`config.mk`:
```
export PLATFORM = asap7
export DESIGN_NAME = brick_scheduler
export DESIGN_NICKNAME = d
export VERILOG_FILES = /design/src/rtl/brick_pkg.sv /design/src/rtl/drop_timer.sv /design/src/rtl/brick_scheduler.sv
export SDC_FILE = /design/constraint.sdc
export NUM_CORES = 1
export LEC_CHECK = 0
export ABC_AREA = 1
export BUFFER_PORTS_ARGS = -buffer_cell BUFx2_ASAP7_75t_R
export CORE_MARGIN = 1
export CORE_UTILIZATION = 35
export CORNER = BC
export DETAILED_ROUTE_END_ITERATION = 7
export SYNTH_ARGS = -nofsm -noshare
export SYNTH_HDL_FRONTEND = slang
export SYNTH_HIERARCHICAL = 1
export SYNTH_MINIMUM_KEEP_SIZE = 0
export SYNTH_SLANG_ARGS = --single-unit
export TNS_END_PERCENT = 10
```
`constraint.sdc`:
```
# times in ps, capacitances in fF
create_clock -name clk -period 340 [get_ports clk]
set_input_delay 68 -clock clk [delete_from_list [all_inputs] [get_ports clk]]
set_output_delay 68 -clock clk [all_outputs]
set_load 1 [all_outputs]
```
`src/rtl/brick_pkg.sv`:
```
// Shared definitions for the falling-brick command scheduler: command codes,
// FSM state encoding, default gravity constants and the fixed-priority arbiter.
package brick_pkg;

  typedef enum logic [1:0] {
    CMD_DROP  = 2'd0,
    CMD_LEFT  = 2'd1,
    CMD_RIGHT = 2'd2,
    CMD_ROT   = 2'd3
  } cmd_e;

  typedef enum logic [1:0] {
    ST_IDLE  = 2'd0,
    ST_ISSUE = 2'd1,
    ST_WAIT  = 2'd2
  } state_e;

  localparam int DEF_CNT_W       = 8;
  localparam int DEF_LEVEL_W     = 4;
  localparam int DEF_BASE_PERIOD = 50;
  localparam int DEF_STEP        = 4;
  localparam int DEF_MIN_PERIOD  = 5;
  localparam int DEF_SOFT_PERIOD = 3;

  // Request/flag vectors are indexed by command code, so bit n belongs to code n.
  function automatic logic [3:0] arb_grant(input logic [3:0] req);
    logic [3:0] g;
    g = '0;
    if (req[CMD_DROP])       g[CMD_DROP]  = 1'b1;
    else if (req[CMD_ROT])   g[CMD_ROT]   = 1'b1;
    else if (req[CMD_LEFT])  g[CMD_LEFT]  = 1'b1;
    else if (req[CMD_RIGHT]) g[CMD_RIGHT] = 1'b1;
    return g;
  endfunction

  function automatic cmd_e grant_code(input logic [3:0] g);
    cmd_e c;
    c = CMD_DROP;
    if (g[CMD_ROT])        c = CMD_ROT;
    else if (g[CMD_LEFT])  c = CMD_LEFT;
    else if (g[CMD_RIGHT]) c = CMD_RIGHT;
    return c;
  endfunction

endpackage

```
`src/rtl/drop_timer.sv`:
```
// Gravity timer: derives the level/soft-drop dependent period and counts ticks,
// emitting a one-cycle expire strobe in the cycle the period is reached.
module drop_timer
  import brick_pkg::*;
#(
  parameter int CNT_W       = DEF_CNT_W,
  parameter int LEVEL_W     = DEF_LEVEL_W,
  parameter int BASE_PERIOD = DEF_BASE_PERIOD,
  parameter int STEP        = DEF_STEP,
  parameter int MIN_PERIOD  = DEF_MIN_PERIOD,
  parameter int SOFT_PERIOD = DEF_SOFT_PERIOD
) (
  input  logic               clk,
  input  logic               reset,
  input  logic               tick,
  input  logic               clear,
  input  logic               pause,
  input  logic [LEVEL_W-1:0] level,
  input  logic               soft_drop,
  output logic               expire
);

  localparam int PROD_W = LEVEL_W + CNT_W;

  logic [PROD_W-1:0] prod;
  logic [CNT_W-1:0]  period;
  logic [CNT_W-1:0]  cnt;
  logic [CNT_W:0]    cnt_inc;
  logic              hit;
  logic              advance;

  assign prod = PROD_W'(level) * PROD_W'(STEP);

  // Saturate before subtracting so the period never goes through a negative value.
  always_comb begin
    period = CNT_W'(SOFT_PERIOD);
    if (!soft_drop) begin
      if (prod >= PROD_W'(BASE_PERIOD - MIN_PERIOD))
        period = CNT_W'(MIN_PERIOD);
      else
        period = CNT_W'(PROD_W'(BASE_PERIOD) - prod);
    end
  end

  assign cnt_inc = {1'b0, cnt} + (CNT_W+1)'(1);
  assign hit     = cnt_inc >= {1'b0, period};
  assign advance = tick && !pause && !clear;
  assign expire  = advance && hit;

  // Greater-or-equal lets a shortened period expire on the next tick instead of wrapping.
  always_ff @(posedge clk or posedge reset) begin
    if (reset)
      cnt <= '0;
    else if (clear)
      cnt <= '0;
    else if (advance)
      cnt <= hit ? '0 : cnt_inc[CNT_W-1:0];
  end

endmodule

```
`src/rtl/brick_scheduler.sv`:
```
// Command scheduler top: pending flags, fixed-priority arbiter and the
// IDLE/ISSUE/WAIT handshake FSM that offers one command at a time.
module brick_scheduler
  import brick_pkg::*;
#(
  parameter int CNT_W       = DEF_CNT_W,
  parameter int LEVEL_W     = DEF_LEVEL_W,
  parameter int BASE_PERIOD = DEF_BASE_PERIOD,
  parameter int STEP        = DEF_STEP,
  parameter int MIN_PERIOD  = DEF_MIN_PERIOD,
  parameter int SOFT_PERIOD = DEF_SOFT_PERIOD
) (
  input  logic               clk,
  input  logic               reset,
  input  logic               tick,
  input  logic               clear,
  input  logic               pause,
  input  logic [LEVEL_W-1:0] level,
  input  logic               soft_drop,
  input  logic               mv_left,
  input  logic               mv_right,
  input  logic               mv_rot,
  output logic               cmd_valid,
  output logic [1:0]         cmd,
  input  logic               cmd_ready,
  output logic               overrun
);

  state_e     state, state_nxt;
  cmd_e       cmd_q;
  logic       expire;
  logic [3:0] flags, flags_nxt;
  logic [3:0] sets;
  logic [3:0] req;
  logic [3:0] grant;

  drop_timer #(
    .CNT_W       (CNT_W),
    .LEVEL_W     (LEVEL_W),
    .BASE_PERIOD (BASE_PERIOD),
    .STEP        (STEP),
    .MIN_PERIOD  (MIN_PERIOD),
    .SOFT_PERIOD (SOFT_PERIOD)
  ) u_timer (
    .clk       (clk),
    .reset     (reset),
    .tick      (tick),
    .clear     (clear),
    .pause     (pause),
    .level     (level),
    .soft_drop (soft_drop),
    .expire    (expire)
  );

  assign sets = {mv_rot && !pause, mv_right && !pause, mv_left && !pause, expire};

  // Incoming events are arbitrated alongside stored flags so IDLE can issue without a wait cycle.
  always_comb begin
    req = '0;
    if (state == ST_IDLE && !pause && !clear)
      req = flags | sets;
  end

  assign grant = arb_grant(req);

  // An event granted straight from its pulse is consumed; one landing on a granted stored flag re-arms it.
  always_comb begin
    flags_nxt = (flags & ~grant) | (sets & (~grant | flags));
    if (pause)
      flags_nxt[3:1] = '0;
    if (clear)
      flags_nxt = '0;
  end

  always_ff @(posedge clk or posedge reset) begin
    if (reset)
      flags <= '0;
    else
      flags <= flags_nxt;
  end

  always_ff @(posedge clk or posedge reset) begin
    if (reset)
      overrun <= 1'b0;
    else if (clear)
      overrun <= 1'b0;
    else if (expire && flags[CMD_DROP] && !grant[CMD_DROP])
      overrun <= 1'b1;
  end

  always_ff @(posedge clk or posedge reset) begin
    if (reset)
      cmd_q <= CMD_DROP;
    else if (|grant)
      cmd_q <= grant_code(grant);
  end

  always_ff @(posedge clk or posedge reset) begin
    if (reset)
      state <= ST_IDLE;
    else
      state <= state_nxt;
  end

  always_comb begin
    state_nxt = state;
    unique case (state)
      ST_IDLE:  if (|grant) state_nxt = ST_ISSUE;
      ST_ISSUE: if (cmd_ready || clear) state_nxt = ST_WAIT;
      ST_WAIT:  state_nxt = ST_IDLE;
      default:  state_nxt = ST_IDLE;
    endcase
  end

  always_comb begin
    cmd_valid = (state == ST_ISSUE);
    cmd       = cmd_q;
  end

endmodule

```
==> summary.md, run 1 <==
| Metric | Value |
|---|---|
| Outcome | `finished clean` |
| Post-DP HPWL | `262 um` |
| Clock Sinks | `15` |
| GR Overflow Total | `0` |
| GP Congestion | `0.497` |
| Tcrit/Tclk final | `86.6%` |
| Non-filler cells, final | `229` |
| Reg2Reg Setup Slack | `46 ps` |
| Psw | `0.0000664 W` |
| Vias | `1225` |
| Starting Density | `36.4%` |
| R2r startpoint | `u_timer/cnt[0]$_DFFE_PP0P_` |
| Hold Buf Count CTS | `0` |
| Peak VDD IR | `1490 uV` |
| Post-CTS setup buffer count | `0` |
| First-pass GRT wire length | `515 um` |
| FMAX | `3400 MHz` |
| CP Capture Type | `register` |
| Sequential share of the synthesized area | `31.0%` |
| PwrDens | `7960 mW/mm^2` |
| Commonest cells in the netlist | `26 x INVx1, 18 x NAND2x1, 15 x DFFASRHQNx1, 15 x OAI21x1, 12 x NOR2x1` |
| Ys Warns | `33` |
| Seq cells post-synth | `15` |
| Number of global-route vias before repair | `1215` |
| Cells after Synth | `144` |
| Die H | `9.24 um` |
| Final setup margin | `45.5 ps` |
| Sw Ratio | `38.1%` |
| Top_reg_cell synth | `DFFASRHQNx1` |
| Root buffer cell | `BUFx2` |
| PortBufs | `17` |
| RSZ-0062 raised after global routing | `no` |
| Max FO, Critical Path | `5` |
| Slew Limit Fails | `0` |
| Clock buffer count from CTS | `3` |
| Pin count of the biggest net entering global routing | `10` |
| Ant diodes | `0` |
| Core area | `50.4 sq um` |
| Area growth from synthesis to layout | `19.5%` |
| Internal power | `0.000108 W` |
| Post-place setup slack | `35.6 ps` |
| CTS H-Tree Depth | `1` |
| DR WL/cell | `1.34 um` |
| Ports | `18` |
| Post-DRT Antenna Nets | `0` |
| Power Total | `0.000174 W` |
| Most instantiated library cell after synthesis | `INVx1` |
| Clock Power Share | `31.7%` |
| Overall routing resource usage | `4.62%` |
| Maxcap violations | `0` |
| Register-to-Register Path Depth | `13` |
| Share of cells above drive strength 1 | `25.4%` |
| Worst-margin pin slew | `59.7 ps` |
| Post-placement cell count | `225` |
| Final setup vio count | `0` |
| Top cells by area, synth | `DFFASRHQNx1 31%, OAI21x1 9.5%, NAND2x1 8.6%` |
| Worst EP arrival | `315 ps` |
| CTS tree | `built` |
| Comb pwr share | `34.1%` |
| Crit path capture | `cmd[0]$_DFFE_PP0P_` |
| Die Width | `9.24 um` |
| Largest area contributor in the netlist | `DFFASRHQNx1` |
| DRC viols | `0` |
| Final hold slack | `39.4 ps` |
| Ys async rst share | `100%` |
| Critical R2R Capture | `cmd[0]$_DFFE_PP0P_` |
| Setup CP Type | `reg -> reg` |
| Die area | `85.3 sq um` |
| Minimum clock period | `294 ps` |
| Clock latency on the worst-skew pair | `32 ps` |
| Clock Path Buffers | `2` |
| Mapped Area | `18.3 sq um` |
| Startpoint Class | `register` |
| Critical Path Source | `u_timer/cnt[0]$_DFFE_PP0P_` |
| Required time worst endpoint | `361 ps` |
| Max-slew headroom | `81.3%` |
| DRT iter0 DRCs | `2` |
| Drt total wl | `306 um` |
| Synth top area share | `31.0%` |
| Nets | `192` |
| Row cnt | `26` |
| Worst-path clk slew | `23 ps` |
| Worst Hold Class | `reg -> reg` |
| Register share of total power | `34.2%` |
| Yosys cell types | `31` |
| Final TNS setup | `0 ps` |
| Clock Skew | `0.760 ps` |
| Leak | `11.2 nW` |
| Hold Vio Cnt, Final | `0` |
| DR vias/cell | `5.35` |
| Number of detailed-route iterations in the first pass | `2` |
| Hold depth | `1` |
| Syn avg cell area | `0.127 sq um` |
| # resized after CTS | `0` |
| Hold Startpoint | `cmd[1]$_DFFE_PP0P_` |
## cells in the final DEF (no fill, tap or decap), drive strengths merged
master,count
BUF,22
NOR3,2
OA21,2
NAND2,19
TIEHI,15
XOR2,4
MAJ,1
NOR2,14
OAI22,1
OR4,1
OAI21,15
OR2,4
AO21,4
AND3,6
OA211,1
AND2,4
DFFASRHQN,15
OR3,3
NAND3,5
INV,28
AOI21,10
XNOR2,1
## metal layers
| metal | up-vias | routed length (um) | GRT usage, % |
|---|---|---|---|
| M3 | 49 | 139 | 8.19 |
| M7 | - | 0 | 0 |
| M2 | 665 | 128 | 10.6 |
| M5 | 0 | 16 | 2.19 |
| M1 | 496 | - | - |
| M4 | 15 | 22 | 1.66 |
| M6 | 0 | 0 | 0 |
## per-stage QoR
| stage | utilization, % | cell area, sq um |
|---|---|---|
| after floorplan | - | 18.9 |
| after global routing | 43.4 | 21.9 |
| after detailed placement | 42.5 | 21.4 |
| after CTS | 43.4 | 21.9 |
| final | 43.4 | 21.9 |
| after global placement | 42.5 | 21.4 |
## cell type report
cell class              count  area (sq um)
fillers                   265          28.5
multi-input cells          97          11.0
flip-flops and latches     15          5.69
well taps                  52          1.52
repair buffers             18          1.33
inverters                  28          1.25
tie cells                  15         0.656
clock buffers               4         0.452
## worst min path at each step
| stage | end | slack, ps |
|---|---|---|
| floorplan | cmd[1]$_DFFE_PP0P_ | 37 |
| global placement | cmd[1]$_DFFE_PP0P_ | 38 |
| detailed placement | cmd[1]$_DFFE_PP0P_ | 39 |
| CTS | cmd[1]$_DFFE_PP0P_ | 39 |
| global route | cmd[1]$_DFFE_PP0P_ | 40 |
| finish | cmd[1]$_DFFE_PP0P_ | 39 |
## flip-flops by register name, summed over array words and instances, names as in the netlist
| signal | count |
|---|---|
| overrun | 1 |
| state | 2 |
| flags | 4 |
| cmd | 2 |
| u_timer/cnt | 6 |
## worst max-delay path, cell delays in order, from the launching register on
cell,delay (ps)
DFFASRHQNx1,65
NOR3x2,25
NAND3x2,18
XOR2x1,23
AOI21x1,12
OAI21x1,16
NAND2x1,17
AND2x4,17
NOR2x1,18
INVx1,15
NOR2x1,15
OAI21x1,13
NAND2x1,13
OAI21x1,11
## cells by family (layout without fill, tap and decap cells)
logic type               after synthesis  count (layout)  synth area share [%]
AO/OA/AOI/OAI                         33              33                  20.4
AND/OR/NAND/NOR                       58              58                  34.4
buffers and inverters                 30              50                  8.43
XOR/XNOR                               5               5                  4.61
other                                  2              15                 0.477
flip-flops                            15              15                  31.0
adder cells (fa/ha/maj)                1               1                 0.716
## power groups by stage
| stage | Sequential (W) | Clock (W) | Combinational, W |
|---|---|---|---|
| after CTS | 0.0000596 | 0.0000558 | 0.0000599 |
| after global placement | 0.0000609 | 0 | 0.0000591 |
| after global routing | 0.0000600 | 0.0000578 | 0.0000626 |
| after floorplan | 0.0000593 | 0 | 0.0000483 |
| after detailed placement | 0.0000610 | 0 | 0.0000598 |
| final | 0.0000596 | 0.0000553 | 0.0000595 |
Power figures use the tool's default switching activity.
==> run 2, diff against run 1 <==
--- a/config.mk
+++ b/config.mk
@@ -11,6 +11,7 @@
 export CORE_UTILIZATION = 35
 export CORNER = BC
 export DETAILED_ROUTE_END_ITERATION = 7
+export REMOVE_ABC_BUFFERS = 1
 export SYNTH_ARGS = -nofsm -noshare
 export SYNTH_HDL_FRONTEND = slang
 export SYNTH_HIERARCHICAL = 1
==> run 2 against run 1 <==
Net effect: fmax fell by 2.8%; worst setup slack worse by 8.3 ps; sequential power barely moved; sequential share of layout area grew 0.28 points; utilization shrank 0.46 points; largest power group unchanged; global-route usage is 0.070 points higher; first-iteration DRC count rose to 3.5 times the previous value; cell area down 1.1%; clock-buffer cell count is 1 lower; clock power fell by 30%; final cell count fell by 0.44%; die area unchanged.
==> summary.md, run 2 (synthesis results as in run 1) <==
| Metric | Value |
|---|---|
| Ant diodes | `0` |
| Die Width | `9.24 um` |
| GR Util M4 | `1.14%` |
| Largest regs | `u_timer/cnt x6, flags x4` |
| Most frequent cells in the layout | `26 x INVx1, 20 x BUFx2, 18 x NAND2x1` |
| GP Congestion | `0.491` |
| Drt total wl | `301 um` |
| Max reg flops | `6` |
| DR vias/cell | `5.30` |
| Reg2Reg Setup Slack | `37 ps` |
| PwrDens | `7270 mW/mm^2` |
| M2 GRT Util | `10.8%` |
| Number of detailed-route iterations in the first pass | `3` |
| Global routing's busiest layer | `M2` |
| Clock latency on the worst-skew pair | `33 ps` |
| # resized after CTS | `0` |
| Core area | `50.4 sq um` |
| Critical R2R Capture | `cmd[0]$_DFFE_PP0P_` |
| Ports | `18` |
| CTS tree | `built` |
| Most common cell after layout, fill and taps aside | `INVx1` |
| Nets | `191` |
| Post-CTS setup buffer count | `0` |
| Power Total | `0.000157 W` |
| DRC viols | `0` |
| Starting Density | `36.4%` |
| Die area | `85.3 sq um` |
| Minimum clock period | `303 ps` |
| Outcome | `finished clean` |
| Overall routing resource usage | `4.69%` |
| Required time worst endpoint | `362 ps` |
| Vias | `1209` |
| Worst EP arrival | `325 ps` |
| Area growth from synthesis to layout | `18.2%` |
| Maxcap violations | `0` |
| Post-DP HPWL | `263 um` |
| Worst-margin pin slew | `73.2 ps` |
| Setup CP Type | `reg -> reg` |
| Pin count of the biggest net entering global routing | `11` |
| Startpoint Class | `register` |
| Worst-path clk slew | `23 ps` |
| Leak | `10.9 nW` |
| Final TNS setup | `0 ps` |
| Hold Vio Cnt, Final | `0` |
| Final hold slack | `38.6 ps` |
| Register-to-Register Path Depth | `13` |
| CTS H-Tree Depth | `1` |
| M3 GRT Util | `8.84%` |
| DRT iter0 DRCs | `7` |
| Root buffer cell | `BUFx2` |
| Hold Path End | `cmd[1]$_DFFE_PP0P_` |
| Hold Buf Count CTS | `0` |
| Hold depth | `1` |
| Max FO, Critical Path | `6` |
| DR WL/cell | `1.32 um` |
| Hold Startpoint | `cmd[1]$_DFFE_PP0P_` |
| Clock buffer count from CTS | `3` |
| Number of global-route vias before repair | `1185` |
| Die H | `9.24 um` |
| Row cnt | `26` |
| Share of cells above drive strength 1 | `25.0%` |
| Peak VDD IR | `1710 uV` |
| CP Capture Type | `register` |
| Clock Skew | `2.37 ps` |
| PortBufs | `17` |
| Final setup vio count | `0` |
| Post-DRT Antenna Nets | `0` |
| Clock Path Buffers | `2` |
| R2r startpoint | `u_timer/cnt[0]$_DFFE_PP0P_` |
| RSZ-0062 raised after global routing | `no` |
| Biggest register | `u_timer/cnt` |
| Worst Hold Class | `reg -> reg` |
| Clock Sinks | `15` |
| Max-slew headroom | `77.1%` |
| Slew Limit Fails | `0` |
| First-pass GRT wire length | `520 um` |
| Tcrit/Tclk final | `89.1%` |
| GR Overflow Total | `0` |
| FMAX | `3300 MHz` |
==> run 2: cell count changes in the layout (fill, tap and decap cells not counted), sizes merged <==
| cell | before | now |
|---|---|---|
| BUF | 22 | 20 |
| INV | 28 | 29 |
==> run 2: how the worst max path moves through the flow <==
| stage | start | slack [ps] | to |
|---|---|---|---|
| after floorplan | u_timer/cnt[0]$_DFFE_PP0P_ | 56 | cmd[0]$_DFFE_PP0P_ |
| after global placement | level[2] | 41 | cmd[0]$_DFFE_PP0P_ |
| after detailed placement | level[2] | 36 | cmd[0]$_DFFE_PP0P_ |
| after CTS | u_timer/cnt[0]$_DFFE_PP0P_ | 37 | cmd[0]$_DFFE_PP0P_ |
| after global routing | u_timer/cnt[0]$_DFFE_PP0P_ | 26 | cmd[0]$_DFFE_PP0P_ |
| final | u_timer/cnt[0]$_DFFE_PP0P_ | 37 | cmd[0]$_DFFE_PP0P_ |
==> run 2: metrics by stage <==
step                setup slack [ps]  cell area (sq um)  util [%]  std cells
floorplan                       56.3               18.6         -        155
global placement                41.3               21.4      42.4        224
detailed placement              35.6               21.4      42.4        224
CTS                             37.2               21.7      43.0        228
global route                    25.6               21.7      43.0        228
finish                          37.2               21.7      43.0        228
==> run 2: final cells by class <==
class / instances / area (sq um)
inverters: 28 / 1.25
flip-flops and latches: 15 / 5.69
multi-input cells: 97 / 11.0
tie cells: 15 / 0.656
fillers: 276 / 28.8
repair buffers: 17 / 1.24
well taps: 52 / 1.52
clock buffers: 3 / 0.219
clock inverters: 1 / 0.0875
==> run 2: layer usage <==
layer / vias to the layer above / routed length [um]
M4: 12 / 12
M6: 0 / 0
M7: - / 0
M2: 673 / 129
M1: 494 / -
M5: 0 / 11
M3: 30 / 147
==> run 2: power breakdown <==
part	leakage, nW	internal, W	switching (W)	total, W
combinational	9.12	0.0000240	0.0000348	0.0000588
sequential	1.56	0.0000517	0.00000803	0.0000597
clock	0.196	0.0000139	0.0000251	0.0000389
total	10.9	0.0000896	0.0000679	0.000157
==> run 2: worst max-delay path: stages (launching register included) <==
cell and delay (ps):
DFFASRHQNx1 73, NOR3x2 27, NAND3x2 18, XOR2x1 23, AOI21x1 12, OAI21x1 16, NAND2x1 17, AND2x4 17
NOR2x1 18, INVx1 15, NOR2x1 15, OAI21x1 13, NAND2x1 13, OAI21x1 10
